**src/rtl/axi4_lite_pkg.sv**
```systemverilog
// Shared definitions for the AXI4-Lite master adaptor: response codes,
// FSM state encodings and a response classification helper.
package axi4_lite_pkg;

    localparam logic [1:0] RESP_OKAY   = 2'b00;
    localparam logic [1:0] RESP_EXOKAY = 2'b01;
    localparam logic [1:0] RESP_SLVERR = 2'b10;
    localparam logic [1:0] RESP_DECERR = 2'b11;

    typedef enum logic [1:0] {
        W_IDLE = 2'b00,
        W_ADDR = 2'b01,
        W_RESP = 2'b10
    } wr_state_e;

    typedef enum logic [1:0] {
        R_IDLE = 2'b00,
        R_ADDR = 2'b01,
        R_DATA = 2'b10
    } rd_state_e;

    // Any response other than OKAY counts as an error completion.
    function automatic logic resp_is_err(input logic [1:0] resp);
        return (resp != RESP_OKAY);
    endfunction

endpackage

```
**src/rtl/axi4_lite_sat_counter.sv**
```systemverilog
// Saturating up-counter: increments on inc_i, sticks at all-ones.
module axi4_lite_sat_counter #(
    parameter int WIDTH = 8
) (
    input  logic             clk_i,
    input  logic             rst_i,
    input  logic             inc_i,
    output logic [WIDTH-1:0] count_o
);

    logic [WIDTH-1:0] count_q;
    logic [WIDTH-1:0] count_d;

    // Next count: step by one unless already saturated.
    always_comb begin
        count_d = count_q;
        if (inc_i && (count_q != {WIDTH{1'b1}})) begin
            count_d = count_q + {{(WIDTH-1){1'b0}}, 1'b1};
        end else begin
            count_d = count_q;
        end
    end

    // Count register.
    always_ff @(posedge clk_i or posedge rst_i) begin
        if (rst_i) begin
            count_q <= {WIDTH{1'b0}};
        end else begin
            count_q <= count_d;
        end
    end

    assign count_o = count_q;

endmodule

```
**src/rtl/axi4_lite_master_adaptor.sv**
```systemverilog
// AXI4-Lite master: turns local write/read commands into AXI4-Lite
// transactions with independent write and read FSMs (one outstanding each).
// Optional error counters are built when AXI4_LITE_MASTER_ERR_CNT_EN is defined.
module axi4_lite_master_adaptor
    import axi4_lite_pkg::*;
#(
    parameter int ADDR_WIDTH = 32,
    parameter int DATA_WIDTH = 32
`ifdef AXI4_LITE_MASTER_ERR_CNT_EN
    ,
    parameter int ERR_CNT_W  = 8
`endif
) (
    input  logic                    aclk,
    input  logic                    areset,
    // local write command / completion
    input  logic                    wr_start_in,
    input  logic [ADDR_WIDTH-1:0]   wr_addr_in,
    input  logic [DATA_WIDTH-1:0]   wr_data_in,
    input  logic [DATA_WIDTH/8-1:0] wr_strb_in,
    input  logic [2:0]              wr_prot_in,
    output logic                    wr_ready_out,
    output logic                    wr_done_out,
    output logic [1:0]              wr_resp_out,
    // local read command / completion
    input  logic                    rd_start_in,
    input  logic [ADDR_WIDTH-1:0]   rd_addr_in,
    input  logic [2:0]              rd_prot_in,
    output logic                    rd_ready_out,
    output logic                    rd_done_out,
    output logic [DATA_WIDTH-1:0]   rd_data_out,
    output logic [1:0]              rd_resp_out,
    // AW channel
    output logic [ADDR_WIDTH-1:0]   awaddr_out,
    output logic [2:0]              awprot_out,
    output logic                    awvalid_out,
    input  logic                    awready_in,
    // W channel
    output logic [DATA_WIDTH-1:0]   wdata_out,
    output logic [DATA_WIDTH/8-1:0] wstrb_out,
    output logic                    wvalid_out,
    input  logic                    wready_in,
    // B channel
    input  logic [1:0]              bresp_in,
    input  logic                    bvalid_in,
    output logic                    bready_out,
    // AR channel
    output logic [ADDR_WIDTH-1:0]   araddr_out,
    output logic [2:0]              arprot_out,
    output logic                    arvalid_out,
    input  logic                    arready_in,
    // R channel
    input  logic [DATA_WIDTH-1:0]   rdata_in,
    input  logic [1:0]              rresp_in,
    input  logic                    rvalid_in,
    output logic                    rready_out
`ifdef AXI4_LITE_MASTER_ERR_CNT_EN
    ,
    output logic [ERR_CNT_W-1:0]    wr_err_cnt_out,
    output logic [ERR_CNT_W-1:0]    rd_err_cnt_out
`endif
);

    localparam int STRB_WIDTH = DATA_WIDTH / 8;

    // ---------------- write path ----------------
    wr_state_e               wr_state_q, wr_state_d;
    logic [ADDR_WIDTH-1:0]   awaddr_q,   awaddr_d;
    logic [2:0]              awprot_q,   awprot_d;
    logic [DATA_WIDTH-1:0]   wdata_q,    wdata_d;
    logic [STRB_WIDTH-1:0]   wstrb_q,    wstrb_d;
    logic                    awvalid_q,  awvalid_d;
    logic                    wvalid_q,   wvalid_d;
    logic                    bready_q,   bready_d;
    logic                    wr_ready_q, wr_ready_d;
    logic                    wr_done_q,  wr_done_d;
    logic [1:0]              wr_resp_q,  wr_resp_d;
    logic                    aw_pend_s;
    logic                    w_pend_s;

    // A channel stays pending while its valid is up and not yet accepted.
    assign aw_pend_s = awvalid_q & ~awready_in;
    assign w_pend_s  = wvalid_q  & ~wready_in;

    // Write FSM next state and next register values.
    always_comb begin
        wr_state_d = wr_state_q;
        awaddr_d   = awaddr_q;
        awprot_d   = awprot_q;
        wdata_d    = wdata_q;
        wstrb_d    = wstrb_q;
        awvalid_d  = awvalid_q;
        wvalid_d   = wvalid_q;
        bready_d   = bready_q;
        wr_done_d  = 1'b0;
        wr_resp_d  = wr_resp_q;
        case (wr_state_q)
            W_IDLE: begin
                if (wr_ready_q && wr_start_in) begin
                    awaddr_d   = wr_addr_in;
                    awprot_d   = wr_prot_in;
                    wdata_d    = wr_data_in;
                    wstrb_d    = wr_strb_in;
                    awvalid_d  = 1'b1;
                    wvalid_d   = 1'b1;
                    wr_state_d = W_ADDR;
                end else begin
                    wr_state_d = W_IDLE;
                end
            end
            W_ADDR: begin
                // AW and W retire independently; B is opened once both are gone.
                awvalid_d = aw_pend_s;
                wvalid_d  = w_pend_s;
                if (!aw_pend_s && !w_pend_s) begin
                    bready_d   = 1'b1;
                    wr_state_d = W_RESP;
                end else begin
                    wr_state_d = W_ADDR;
                end
            end
            W_RESP: begin
                if (bvalid_in && bready_q) begin
                    wr_resp_d  = bresp_in;
                    wr_done_d  = 1'b1;
                    bready_d   = 1'b0;
                    wr_state_d = W_IDLE;
                end else begin
                    wr_state_d = W_RESP;
                end
            end
            default: begin
                awvalid_d  = 1'b0;
                wvalid_d   = 1'b0;
                bready_d   = 1'b0;
                wr_state_d = W_IDLE;
            end
        endcase
        // Ready reopens the cycle after the done pulse.
        wr_ready_d = (wr_state_d == W_IDLE) && !wr_done_d;
    end

    // Write path registers.
    always_ff @(posedge aclk or posedge areset) begin
        if (areset) begin
            wr_state_q <= W_IDLE;
            awaddr_q   <= {ADDR_WIDTH{1'b0}};
            awprot_q   <= 3'b000;
            wdata_q    <= {DATA_WIDTH{1'b0}};
            wstrb_q    <= {STRB_WIDTH{1'b0}};
            awvalid_q  <= 1'b0;
            wvalid_q   <= 1'b0;
            bready_q   <= 1'b0;
            wr_ready_q <= 1'b1;
            wr_done_q  <= 1'b0;
            wr_resp_q  <= 2'b00;
        end else begin
            wr_state_q <= wr_state_d;
            awaddr_q   <= awaddr_d;
            awprot_q   <= awprot_d;
            wdata_q    <= wdata_d;
            wstrb_q    <= wstrb_d;
            awvalid_q  <= awvalid_d;
            wvalid_q   <= wvalid_d;
            bready_q   <= bready_d;
            wr_ready_q <= wr_ready_d;
            wr_done_q  <= wr_done_d;
            wr_resp_q  <= wr_resp_d;
        end
    end

    // ---------------- read path ----------------
    rd_state_e               rd_state_q, rd_state_d;
    logic [ADDR_WIDTH-1:0]   araddr_q,   araddr_d;
    logic [2:0]              arprot_q,   arprot_d;
    logic                    arvalid_q,  arvalid_d;
    logic                    rready_q,   rready_d;
    logic                    rd_ready_q, rd_ready_d;
    logic                    rd_done_q,  rd_done_d;
    logic [DATA_WIDTH-1:0]   rd_data_q,  rd_data_d;
    logic [1:0]              rd_resp_q,  rd_resp_d;

    // Read FSM next state and next register values.
    always_comb begin
        rd_state_d = rd_state_q;
        araddr_d   = araddr_q;
        arprot_d   = arprot_q;
        arvalid_d  = arvalid_q;
        rready_d   = rready_q;
        rd_done_d  = 1'b0;
        rd_data_d  = rd_data_q;
        rd_resp_d  = rd_resp_q;
        case (rd_state_q)
            R_IDLE: begin
                if (rd_ready_q && rd_start_in) begin
                    araddr_d   = rd_addr_in;
                    arprot_d   = rd_prot_in;
                    arvalid_d  = 1'b1;
                    rd_state_d = R_ADDR;
                end else begin
                    rd_state_d = R_IDLE;
                end
            end
            R_ADDR: begin
                if (arvalid_q && arready_in) begin
                    arvalid_d  = 1'b0;
                    rready_d   = 1'b1;
                    rd_state_d = R_DATA;
                end else begin
                    rd_state_d = R_ADDR;
                end
            end
            R_DATA: begin
                if (rvalid_in && rready_q) begin
                    rd_data_d  = rdata_in;
                    rd_resp_d  = rresp_in;
                    rd_done_d  = 1'b1;
                    rready_d   = 1'b0;
                    rd_state_d = R_IDLE;
                end else begin
                    rd_state_d = R_DATA;
                end
            end
            default: begin
                arvalid_d  = 1'b0;
                rready_d   = 1'b0;
                rd_state_d = R_IDLE;
            end
        endcase
        rd_ready_d = (rd_state_d == R_IDLE) && !rd_done_d;
    end

    // Read path registers.
    always_ff @(posedge aclk or posedge areset) begin
        if (areset) begin
            rd_state_q <= R_IDLE;
            araddr_q   <= {ADDR_WIDTH{1'b0}};
            arprot_q   <= 3'b000;
            arvalid_q  <= 1'b0;
            rready_q   <= 1'b0;
            rd_ready_q <= 1'b1;
            rd_done_q  <= 1'b0;
            rd_data_q  <= {DATA_WIDTH{1'b0}};
            rd_resp_q  <= 2'b00;
        end else begin
            rd_state_q <= rd_state_d;
            araddr_q   <= araddr_d;
            arprot_q   <= arprot_d;
            arvalid_q  <= arvalid_d;
            rready_q   <= rready_d;
            rd_ready_q <= rd_ready_d;
            rd_done_q  <= rd_done_d;
            rd_data_q  <= rd_data_d;
            rd_resp_q  <= rd_resp_d;
        end
    end

    // ---------------- optional error counters ----------------
`ifdef AXI4_LITE_MASTER_ERR_CNT_EN
    logic wr_err_inc_s;
    logic rd_err_inc_s;

    assign wr_err_inc_s = (wr_state_q == W_RESP) && bvalid_in && bready_q && resp_is_err(bresp_in);
    assign rd_err_inc_s = (rd_state_q == R_DATA) && rvalid_in && rready_q && resp_is_err(rresp_in);

    axi4_lite_sat_counter #(.WIDTH(ERR_CNT_W)) u_wr_err_cnt (
        .clk_i   (aclk),
        .rst_i   (areset),
        .inc_i   (wr_err_inc_s),
        .count_o (wr_err_cnt_out)
    );

    axi4_lite_sat_counter #(.WIDTH(ERR_CNT_W)) u_rd_err_cnt (
        .clk_i   (aclk),
        .rst_i   (areset),
        .inc_i   (rd_err_inc_s),
        .count_o (rd_err_cnt_out)
    );
`else
`endif

    // ---------------- outputs ----------------
    assign wr_ready_out = wr_ready_q;
    assign wr_done_out  = wr_done_q;
    assign wr_resp_out  = wr_resp_q;
    assign awaddr_out   = awaddr_q;
    assign awprot_out   = awprot_q;
    assign awvalid_out  = awvalid_q;
    assign wdata_out    = wdata_q;
    assign wstrb_out    = wstrb_q;
    assign wvalid_out   = wvalid_q;
    assign bready_out   = bready_q;

    assign rd_ready_out = rd_ready_q;
    assign rd_done_out  = rd_done_q;
    assign rd_data_out  = rd_data_q;
    assign rd_resp_out  = rd_resp_q;
    assign araddr_out   = araddr_q;
    assign arprot_out   = arprot_q;
    assign arvalid_out  = arvalid_q;
    assign rready_out   = rready_q;

endmodule
```
**config.mk**
```make
export PLATFORM = ihp-sg13g2
export DESIGN_NAME = axi4_lite_master_adaptor
export DESIGN_NICKNAME = d
export VERILOG_FILES = /design/src/rtl/axi4_lite_pkg.sv /design/src/rtl/axi4_lite_sat_counter.sv /design/src/rtl/axi4_lite_master_adaptor.sv
export SDC_FILE = /design/constraint.sdc
export NUM_CORES = 1
export LEC_CHECK = 0
export BUFFER_PORTS_ARGS = -buffer_cell sg13g2_buf_2
export CAP_MARGIN = 15
export CORE_MARGIN = 25
export CORE_UTILIZATION = 52
export CTS_BUF_LIST = sg13g2_buf_4
export DETAILED_ROUTE_END_ITERATION = 12
export PLACE_DENSITY = 0.88
export SLEW_MARGIN = 25
export SYNTH_ARGS = -nofsm -noshare
export SYNTH_HDL_FRONTEND = slang
export SYNTH_SLANG_ARGS = --single-unit
```
**constraint.sdc**
```tcl
create_clock -name aclk -period 5.4 [get_ports aclk]
set_input_delay 1.08 -clock aclk [delete_from_list [all_inputs] [get_ports aclk]]
set_output_delay 1.08 -clock aclk [all_outputs]
set_load 0.01 [all_outputs]
```
# Word level (Yosys, flattened, before mapping)
# Cells that the tools add are included.
# Widths: inputs -> output; s select.
[op_classes] eq_ne=10 mux=24 bitwise=8 n_reduce_logical=24
[ops] operator="$pmux 1 s3" n=5
[ops] operator="$mux 1" n=13
[ops] operator="$ne 2x2->1 const B" n=6
[ops] operator="$pmux 2 s3" n=2
[ops] operator="$reduce_and 2->1" n=5
[ops] operator="$reduce_and 3->1" n=3
[ops] operator="$logic_and 1x1->1" n=8
[ops] operator="$logic_not 2->1" n=4
[ops] operator="$mux 2" n=4
[ops] operator="$not 1->1" n=6
[ops] operator="$eq 2x1->1 const B" n=2
[ops] operator="$eq 2x2->1 const B" n=2
[ops] operator="$logic_not 1->1" n=4
[ops] operator="$and 1x1->1" n=2
[word_totals] register_bits=155 input_bits=151 out_inout_bits=151 elab_cells=86

# Logic depth before layout (Yosys ltp)
# Gate-level depths: netlist of run 1.
[logic_depth] word_depth=8 mapped_depth=5

# Worst setup path before layout of run 1
# Ideal clock, no wire load.
[synth_path] kind="in2reg" startpoint="input rd_start_in" endpoint="register araddr_q[10], in the netlist araddr_out[10]" t_arrival_ns=1.718 required_time_ns=5.278 setup_slack_ns=3.560 path_stages=5 n_path_buf=2 path_cell_list="inv_1 -> nor4_2 -> buf_4 -> buf_2 -> mux2_1"
[synth_via] elab_chain_cells=2
[synth_lines] item="start: declaration" line_no="axi4_lite_master_adaptor.sv:26" rtl="input logic rd_start_in,"
[synth_lines] item="$logic_and 1x1->1" line_no="axi4_lite_master_adaptor.sv:195" rtl="if (rd_ready_q && rd_start_in) begin"
[synth_lines] item="$reduce_and 2->1 (no line)"
[synth_lines] item="end signal: assignment" line_no="axi4_lite_master_adaptor.sv:237" rtl="araddr_q <= {ADDR_WIDTH{1'b0}};"
[synth_lines] item="end signal: assignment" line_no="axi4_lite_master_adaptor.sv:247" rtl="araddr_q <= araddr_d;"
[synth_lines] item="end: declaration" line_no="axi4_lite_master_adaptor.sv:174" rtl="logic [ADDR_WIDTH-1:0] araddr_q, araddr_d;"
# No other way between the ends.
# A chain may end at the register's enable or synchronous reset.

# Worst setup path after layout of run 1
[layout_path] startpoint="input wr_start_in" endpoint="register wdata_q[13], in the netlist wdata_out[13]"
[layout_via] elab_chain_cells=2
[layout_lines] item="start: declaration" line_no="axi4_lite_master_adaptor.sv:17" rtl="input logic wr_start_in,"
[layout_lines] item="$logic_and 1x1->1" line_no="axi4_lite_master_adaptor.sv:99" rtl="if (wr_ready_q && wr_start_in) begin"
[layout_lines] item="$reduce_and 2->1 (no line)"
[layout_lines] item="end signal: assignment" line_no="axi4_lite_master_adaptor.sv:149" rtl="wdata_q <= {DATA_WIDTH{1'b0}};"
[layout_lines] item="end signal: assignment" line_no="axi4_lite_master_adaptor.sv:161" rtl="wdata_q <= wdata_d;"
[layout_lines] item="end: declaration" line_no="axi4_lite_master_adaptor.sv:70" rtl="logic [DATA_WIDTH-1:0] wdata_q, wdata_d;"
# No other way between the ends.

==> results.py, run 1 <==
metrics = {
    "run_status": {
        "outcome": "complete, but fails checks",
        "violations": "fanout limit",
    },
    "floorplanning": {
        "core-area_um2": 20100,
        "start_util": 0.538,
        "fp.dieH_um": 194,
        "well_tap_count": 0,
        "num_rows": 37,
        "die_x_um": 194,
        "die_area_um2": 37700,
        "ioPinCount": 302,
    },
    "synth": {
        "synth.distinct_cells": 19,
        "synth_common_cells": "dfrbpq_1, mux2_1, o21ai_1",
        "synth_area_leader_cell": "dfrbpq_1",
        "synth_area_leaders": "dfrbpq_1, mux2_1, buf_8, o21ai_1, buf_2",
        "ys_warn_count": 1,
        "syn_avg_cell_area_um2": 30.2,
        "synthCells": 357,
        "yosysSeqAreaShare": 0.703,
        "synth_flop_cell": "dfrbpq_1",
        "synthesis.nets": 508,
        "netlist_area_um2": 10800,
        "ys_ff_latch": 155,
        "synth.most_common_cell": "dfrbpq_1",
        "synth_top_area_frac": 0.703,
    },
    "clocking": {
        "cts_tree": "done",
        "cts_max_path_buffers": 3,
        "cts_hold_buffers": 0,
        "cts.sinks": 155,
        "clk_latency_ns": 0.38,
        "post_cts_resized": 0,
        "cts_setup_buffers": 0,
        "cts_root_buf": "buf_4",
        "cts_max_level": 5,
        "cts.reportedPaths.clkPinSlew_ns": 0.04,
        "cts_buffers": 49,
    },
    "timing": {
        "rsz0062_at_grt": "false",
        "setup_violations": 0,
        "whs_ns": 0.309,
        "fmax_mhz": 435,
        "fin_ws_ns": 3.10,
        "maxSlewViolCount": 0,
        "drv_fanout": 1,
        "slew_headroom": 0.854,
        "finalCritPeriodShare": 0.425,
        "fin_tns_setup_ns": 0,
        "worst_slew_pin_slew_ns": 0.366,
        "skew_ns": 0.00747,
        "hold_viol_final": 0,
        "layout_min_cycle_time_ns": 2.30,
    },
    "worst_setup_path": {
        "crit_top_cell": "buf_1",
        "end_kind": "flop",
        "path_class": "in -> reg",
        "critPathMaxFanout": 8,
        "critPathMaxStageDelay_ns": 0.29,
        "path_cells": "buf_2, inv_1, nor4_2, buf_1, buf_1, buf_1, buf_1, mux2_1",
        "reg2reg_from": "wr_state_q[0]$_DFF_PP0_",
        "reg2reg_depth": 6,
        "cp.arrival_ns": 2.55,
        "startpoint": "wr_start_in",
        "slowest_stage": "nor4_2",
        "startpoint_type": "primary input",
        "r2r-end": "wdata_out[13]$_DFFE_PP0P_",
        "cp.depth": 8,
        "r2r_setup_slack_ns": 3.59,
        "required_ns": 5.66,
        "endpoint": "wdata_out[13]$_DFFE_PP0P_",
        "critPathTopFamily": "buffers and inverters",
        "cp.buffers_inverters": 6,
    },
    "power": {
        "finalPower_mw": 4.34,
        "p_comb_frac": 0.275,
        "peakVddDrop_mv": 2.92,
        "p_switching_mw": 0.993,
        "switching_share": 0.228,
        "p_per_area_nw_per_um2": 303,
        "pwr-share-clk": 0.140,
        "p_int_mw": 3.35,
        "seq_power_share": 0.585,
        "p_leak_nw": 478,
    },
    "placement": {
        "dp_slack_ns": 2.71,
        "dpl-instance-area_um2": 13600,
        "dp_hpwl_mm": 22.3,
        "port_buffers": 301,
        "gp_congestion": 0.612,
        "dpl.cell_count": 686,
    },
    "detailed_routing": {
        "drt_first_pass_iters": 4,
        "metal2_length_mm": 14.5,
        "top_layer": "Metal4",
        "viasPerCell": 5.58,
        "drc_errors": 0,
        "wl_per_cell_um": 36.2,
        "route.metal3.wl_mm": 12.2,
        "route.vias.total": 4132,
        "wl_metal4_um": 93,
        "finalWirelength_mm": 26.8,
        "ant_nets": 0,
        "drt_iter0_drc": 213,
    },
    "cells_and_area": {
        "post-route-util": 0.715,
        "area_growth_pct": 33.0,
        "diodes": 0,
        "final_area_um2": 14400,
        "layout-drive-gt1-share": 0.476,
        "fillCellCount": 805,
        "nets": 888,
        "stdcell_count": 740,
    },
    "job": {
        "max_cap_viol_count": 0,
    },
    "global_route": {
        "grt.total_usage": 0.0919,
        "antenna_found_initial": 0,
        "grt_max_degree": 17,
        "grt_pass1_wl_mm": 37.3,
        "first_global_vias": 4554,
        "grt_remaining_overflow": 0,
    },
    "worst_hold_path": {
        "hp-class": "reg -> reg",
    },
}
sequential cells by signal, indices dropped and copies added, names as in the netlist:
name and flops:
araddr_out 32, arprot_out 3, rd_data_out 32, rready_out 1, wr_resp_out 2, wr_ready_out 1
wstrb_out 4, bready_out 1, awvalid_out 1, rd_state_q 2, arvalid_out 1, wdata_out 32
rd_ready_out 1, rd_resp_out 2, wr_state_q 2, awprot_out 3, wvalid_out 1, rd_done_out 1
wr_done_out 1, awaddr_out 32
cell families after synthesis:
logic type	share of synthesized area
flops	0.703
mux	0.239
buf+inv	0.0250
simple gates	0.0192
compound gates	0.0139
how the worst min path moves through the flow:
stage,start,endpoint,cells past startpoint
after floorplan,rready_out$_DFFE_PP0P_,rready_out$_DFFE_PP0P_,2
after global placement,bready_out$_DFFE_PP0P_,bready_out$_DFFE_PP0P_,2
after detailed placement,rready_out$_DFFE_PP0P_,rready_out$_DFFE_PP0P_,2
after CTS,rready_out$_DFFE_PP0P_,rready_out$_DFFE_PP0P_,2
after global routing,wdata_out[19]$_DFFE_PP0P_,wdata_out[19]$_DFFE_PP0P_,1
final,rready_out$_DFFE_PP0P_,rready_out$_DFFE_PP0P_,2
power groups by stage:
| stage | sequential, mW | clock [mW] | combinational (mW) |
|---|---|---|---|
| 2_1_floorplan | 2.63 | 0 | 0.523 |
| 3_3_place_gp | 2.54 | 0 | 1.18 |
| 3_5_place_dp | 2.55 | 0 | 1.22 |
| 4_1_cts | 2.54 | 0.615 | 1.21 |
| 5_1_grt | 2.58 | 0.667 | 1.28 |
| 6_report | 2.54 | 0.608 | 1.20 |
metal layers:
layer   global-route usage  vias to the layer above
Metal1                   -                     2148
Metal2               0.228                     1957
Metal3               0.148                       27
Metal4                   0                        0
Metal5                   0                        -
cell type report:
type | instances | area [um2] | share of cell area
flip-flops and latches | 155 | 7590 | 0.529
multi-input cells | 178 | 2930 | 0.204
clock buffers | 49 | 711 | 0.0495
inverters | 8 | 43.5 | 0.00303
clock inverters | 5 | 27.2 | 0.00190
repair buffers | 345 | 3050 | 0.212
placed cells by master, fill, tap and decap left out, drive strengths merged:
cell,count
a21o,4
a21oi,1
inv,13
nor2,4
o21ai,10
dfrbpq,155
nor2b,1
mux2,142
buf,394
nor4,2
or2,1
nand3b,1
and2,1
nand2b,7
nand2,3
nand3,1
worst min-delay path, cell delays in order, from the launching register on:
cell	delay, ns
dfrbpq_1	0.19
o21ai_1	0.05
o21ai_1	0.04
No activity file was read; power rests on OpenSTA's default activity.
==> run 2, diff against run 1 <==
Settings changed: ABC_AREA set to 1, CORE_UTILIZATION 52 to 45, PLACE_DENSITY 0.88 to 0.78.
Clock period 5.4 ns to 1.9 ns, I/O delays scaled along.
==> run 2 against run 1 <==
Net effect: the run still ends with fanout limit unresolved; sequential share of layout area shrank 3.0 points; critical path depth fell by 3; synthesized cell count is 88% higher; critical path type is now reg -> reg; largest cell class unchanged.
==> results.py, run 2 <==
metrics = {
    "power": {
        "p_comb_frac": 0.263,
        "seq_power_share": 0.590,
        "peakVddDrop_mv": 11.8,
        "p_switching_mw": 3.03,
        "pwr-share-clk": 0.147,
        "p_int_mw": 8.80,
        "finalPower_mw": 11.8,
        "p_per_area_nw_per_um2": 777,
        "p_leak_nw": 750,
        "switching_share": 0.256,
    },
    "floorplanning": {
        "fp.dieH_um": 213,
        "core-area_um2": 25700,
        "die_area_um2": 45200,
        "well_tap_count": 0,
        "num_rows": 42,
        "die_x_um": 213,
        "ioPinCount": 302,
        "start_util": 0.464,
    },
    "global_route": {
        "grt_pass1_wl_mm": 41.8,
        "grt_remaining_overflow": 0,
        "antenna_found_initial": 0,
        "grt_max_degree": 17,
        "grt.total_usage": 0.0836,
        "first_global_vias": 5771,
        "use_metal4": 0.000875,
        "busiest_layer": "Metal2",
        "metal2_usage": 0.208,
        "grtUsagemetal3": 0.133,
    },
    "job": {
        "max_cap_viol_count": 0,
    },
    "synth": {
        "synth_flop_cell": "dfrbpq_1",
        "synth_area_leaders": "dfrbpq_1, o21ai_1, nand2_1, inv_1, buf_16",
        "synth_top_area_frac": 0.638,
        "syn_avg_cell_area_um2": 17.7,
        "synthCells": 671,
        "synthesis.nets": 822,
        "netlist_area_um2": 11900,
        "ys_warn_count": 1,
        "ys_ff_latch": 155,
        "synth_area_leader_cell": "dfrbpq_1",
        "synth.most_common_cell": "nand2_1",
        "yosysSeqAreaShare": 0.638,
        "synth.distinct_cells": 17,
        "synth_common_cells": "nand2_1, dfrbpq_1, inv_1",
    },
    "cells_and_area": {
        "post-route-util": 0.592,
        "diodes": 0,
        "nets": 1223,
        "final_cell_mix": "buf_2, nand2_1, inv_1",
        "mostFrequentLayoutCell": "buf_2",
        "layout-drive-gt1-share": 0.337,
        "area_growth_pct": 27.8,
    },
    "clocking": {
        "clk_latency_ns": 0.39,
        "post_cts_resized": 0,
        "cts_max_level": 5,
        "cts_hold_buffers": 0,
        "cts.sinks": 155,
        "cts.reportedPaths.clkPinSlew_ns": 0.04,
        "cts_tree": "done",
        "cts_buffers": 49,
        "cts_setup_buffers": 0,
        "cts_root_buf": "buf_4",
        "cts_max_path_buffers": 3,
    },
    "detailed_routing": {
        "wl_per_cell_um": 26.8,
        "finalWirelength_mm": 28.8,
        "drc_errors": 0,
        "drt_iter0_drc": 287,
        "viasPerCell": 5.17,
        "ant_nets": 0,
        "route.vias.total": 5563,
        "wl_metal4_um": 645,
        "drt_first_pass_iters": 4,
        "route.metal3.wl_mm": 12.7,
        "metal2_length_mm": 15.5,
    },
    "worst_setup_path": {
        "path_class": "reg -> reg",
        "required_ns": 2.14,
        "critPathMaxFanout": 8,
        "end_kind": "flop",
        "startpoint_type": "flop",
        "cp.arrival_ns": 1.47,
    },
    "worst_hold_path": {
        "hp-class": "in -> reg",
    },
    "placement": {
        "dp_hpwl_mm": 23.9,
        "gp_congestion": 0.586,
        "port_buffers": 301,
    },
    "run_status": {
        "violations": "fanout limit",
        "outcome": "complete, but fails checks",
    },
    "timing": {
        "setup_violations": 0,
        "slew_headroom": 0.879,
        "rsz0062_at_grt": "false",
        "fin_tns_setup_ns": 0,
        "hold_viol_final": 0,
        "finalCritPeriodShare": 0.647,
        "whs_ns": 0.153,
        "skew_ns": 0.0103,
        "maxSlewViolCount": 0,
        "worst_slew_pin_slew_ns": 0.303,
        "fmax_mhz": 814,
        "layout_min_cycle_time_ns": 1.23,
        "drv_fanout": 1,
    },
}
run 2: power by group through the flow:
| stage | combinational [mW] | sequential (mW) | clock, mW |
|---|---|---|---|
| 2_1_floorplan | 1.39 | 7.23 | 0 |
| 3_3_place_gp | 3.07 | 7.00 | 0 |
| 5_1_grt | 3.46 | 7.09 | 1.92 |
| 3_5_place_dp | 3.17 | 7.02 | 0 |
| 4_1_cts | 3.17 | 6.99 | 1.77 |
| 6_report | 3.11 | 6.97 | 1.74 |
run 2: per-layer routing:
metal / vias to the layer above / share of wire
Metal1: 2967 / -
Metal2: 2516 / 0.54
Metal3: 80 / 0.44
Metal4: 0 / 0.022
Metal5: - / 0
run 2: through the flow:
| step | instance area, um2 | instances | setup WS (ns) |
|---|---|---|---|
| final | 15200 | 1075 | 0.671 |
| after global routing | 15200 | 1075 | 0.532 |
| after CTS | 15200 | 1075 | 0.664 |
| after detailed placement | 14500 | 1021 | 0.542 |
| after global placement | 14500 | 1021 | 0.608 |
| after floorplan | 11900 | 671 | 0.636 |
run 2: kinds of logic (layout without fill, tap and decap cells):
kind of cell	count (synthesis)	count (layout)	synth area share
buf+inv	189	593	0.137
simple gates	174	174	0.109
flops	155	155	0.638
compound gates	153	153	0.117
run 2: final timing paths:
| path | start | to | slack [ns] | depth (start not counted) |
|---|---|---|---|---|
| worst max-delay path | rd_state_q[0]$_DFF_PP0_ | araddr_out[5]$_DFFE_PP0P_ | 0.67 | 5 |
| worst min-delay path | rdata_in[9] | rd_data_out[9]$_DFFE_PP0P_ | 0.15 | 3 |
| min in group asynchronous | areset | araddr_out[29]$_DFFE_PP0P_ | 0.23 | 2 |
| max in group asynchronous | areset | araddr_out[22]$_DFFE_PP0P_ | 1.09 | 5 |
| worst min register to register | araddr_out[2]$_DFFE_PP0P_ | araddr_out[2]$_DFFE_PP0P_ | 0.29 | 2 |
| worst max register to register | rd_state_q[0]$_DFF_PP0_ | araddr_out[5]$_DFFE_PP0P_ | 0.67 | 5 |
run 2: cell type report:
class	count	area, um2
sequential	155	7590
fill	1368	10500
inverter	157	869
clock inverter	5	27.2
multi-input combinational	327	2680
clock buffer	49	711
timing repair buffer	382	3330
run 2: critical path: stages (launching register included):
cell	delay [ns]
dfrbpq_1	0.21
nor2_1	0.08
nand3_1	0.27
buf_1	0.20
buf_1	0.17
o21ai_1	0.14
==> run 3, diff against run 2 <==
Settings changed: CORE_UTILIZATION 45 to 50, PLACE_DENSITY 0.78 to 0.83.
Clock period 1.9 ns to 1.15 ns, I/O delays scaled along.
==> run 3 against run 2 <==
Net effect: the run still ends with fanout limit unresolved; wire length grew 22%; non-clock buffer count grew 127; clock skew grew 0.0051 ns; critical path type unchanged; critical endpoint is now araddr_out[30]$_DFFE_PP0P_.
==> results.py, run 3 (synthesis gave the netlist of run 2 again) <==
metrics = {
    "floorplanning": {
        "fp.dieH_um": 204,
        "well_tap_count": 0,
        "die_area_um2": 41700,
        "core-area_um2": 23200,
        "die_x_um": 204,
        "start_util": 0.513,
        "num_rows": 40,
        "ioPinCount": 302,
    },
    "timing": {
        "fmax_mhz": 940,
        "drv_fanout": 1,
        "setup_violations": 0,
        "skew_ns": 0.0154,
        "worst_slew_pin_slew_ns": 0.246,
        "layout_min_cycle_time_ns": 1.06,
        "hold_viol_final": 0,
        "fin_tns_setup_ns": 0,
        "finalCritPeriodShare": 0.925,
        "slew_headroom": 0.902,
        "maxSlewViolCount": 0,
        "whs_ns": 0.0217,
    },
    "worst_setup_path": {
        "reg2reg_from": "rd_state_q[0]$_DFF_PP0_",
        "r2r_setup_slack_ns": 0.09,
        "path_cells": "nor2_1, nand3_1, buf_4, buf_1, buf_1, nand2_1, o21ai_1",
        "startpoint_type": "flop",
        "reg2reg_depth": 7,
        "endpoint": "araddr_out[30]$_DFFE_PP0P_",
        "end_kind": "flop",
        "r2r-end": "araddr_out[30]$_DFFE_PP0P_",
        "cp.arrival_ns": 1.31,
        "crit_top_cell": "buf_1",
        "critPathMaxStageDelay_ns": 0.23,
        "startpoint": "rd_state_q[0]$_DFF_PP0_",
        "path_class": "reg -> reg",
        "critPathMaxFanout": 6,
        "slowest_stage": "dfrbpq_1",
        "required_ns": 1.40,
    },
    "power": {
        "p_comb_frac": 0.283,
        "p_switching_mw": 5.44,
        "peakVddDrop_mv": 17.4,
        "pwr-share-clk": 0.145,
        "seq_power_share": 0.572,
        "p_leak_nw": 540,
        "p_per_area_nw_per_um2": 1160,
        "switching_share": 0.268,
        "p_int_mw": 14.9,
    },
    "detailed_routing": {
        "viasPerCell": 5.49,
        "route.vias.total": 6597,
        "ant_nets": 0,
        "drt_iter0_drc": 498,
        "finalWirelength_mm": 35.2,
        "drc_errors": 0,
        "wl_per_cell_um": 29.3,
        "drt_first_pass_iters": 5,
    },
    "global_route": {
        "antenna_found_initial": 0,
        "grt_pass1_wl_mm": 47.3,
        "grt.total_usage": 0.103,
        "grt_max_degree": 17,
        "grt_remaining_overflow": 0,
        "first_global_vias": 6153,
    },
    "placement": {
        "dp_hpwl_mm": 24.0,
        "dpl-instance-area_um2": 14600,
        "gp_congestion": 0.581,
        "port_buffers": 301,
        "dpl.cell_count": 1022,
    },
    "worst_hold_path": {
        "hp-class": "in -> reg",
    },
    "clocking": {
        "clk_latency_ns": 0.39,
        "cts.sinks": 155,
        "cts_buffers": 49,
        "cts_max_path_buffers": 3,
        "cts_max_level": 5,
        "cts_root_buf": "buf_4",
        "cts.reportedPaths.clkPinSlew_ns": 0.05,
        "cts_tree": "done",
    },
    "cells_and_area": {
        "mostFrequentLayoutCell": "buf_2",
        "post-route-util": 0.750,
        "stdcell_count": 1202,
        "layout-drive-gt1-share": 0.316,
        "final_area_um2": 17400,
        "final_cell_mix": "buf_2, nand2_1, inv_1",
        "nets": 1350,
        "diodes": 0,
        "area_growth_pct": 46.3,
    },
    "run_status": {
        "violations": "fanout limit",
        "outcome": "complete, but fails checks",
    },
    "job": {
        "max_cap_viol_count": 0,
    },
}
run 3: changes by cell type in the layout (fill, tap and decap cells not counted), sizes merged:
cell,change
buf,+2
dlygate4sd3,+125
run 3: cell type report:
type | instances | area [um2]
inverter | 157 | 869
clock inverter | 5 | 27.2
multi-input combinational | 327 | 2680
fill | 874 | 5800
timing repair buffer | 509 | 5540
sequential | 155 | 7590
clock buffer | 49 | 711
run 3: worst max-delay path, delay by kind of cell (launching register included):
family | cells | cell delay (ns)
buffers and inverters | 3 | 0.38
DFF | 1 | 0.23
AOI/OAI and AO/OA | 1 | 0.08
and+or+nand+nor | 3 | 0.25
run 3: routing by layer:
metal / vias to the layer above / GRT usage / wire length [um]
Metal5: - / 0 / 0
Metal4: 0 / 0.00442 / 2280
Metal3: 306 / 0.138 / 13000
Metal2: 3071 / 0.286 / 19900
Metal1: 3220 / - / -
run 3: per-stage QoR:
stage / worst slack, ns / total power [mW]
2_1_floorplan: 0.0356 / 14.3
3_3_place_gp: 0.0947 / 16.7
3_5_place_dp: 0.0310 / 16.9
4_1_cts: 0.0850 / 20.0
5_1_grt: -0.0174 / 21.3
6_report: 0.0858 / 20.3
run 3: how the worst min path moves through the flow:
stage,startpoint,to,slack (ns),cells after the start
2_1_floorplan,awaddr_out[26]$_DFFE_PP0P_,awaddr_out[26]$_DFFE_PP0P_,0.29,2
3_5_place_dp,awaddr_out[31]$_DFFE_PP0P_,awaddr_out[31]$_DFFE_PP0P_,0.28,2
6_report,wr_data_in[15],wdata_out[15]$_DFFE_PP0P_,0.02,3
3_3_place_gp,awaddr_out[31]$_DFFE_PP0P_,awaddr_out[31]$_DFFE_PP0P_,0.28,2
5_1_grt,wr_addr_in[0],awaddr_out[0]$_DFFE_PP0P_,-0.01,3
4_1_cts,wr_addr_in[25],awaddr_out[25]$_DFFE_PP0P_,0.00009,3
run 3: timing repair:
item / 4_1_cts / 5_1_grt
hold endpoints to repair: 89 / 36
hold buffers: 89 / 36
endpoints found under the setup margin: 0 / 9
resized for setup: 0 / 1
setup buffers: 0 / 1
run 3: power by group through the flow:
stage	Clock (mW)	Sequential, mW	Combinational (mW)
floorplan	0	11.9	2.30
global placement	0	11.5	5.14
detailed placement	0	11.6	5.29
CTS	2.94	11.6	5.49
global route	3.22	11.8	6.28
finish	2.95	11.6	5.73
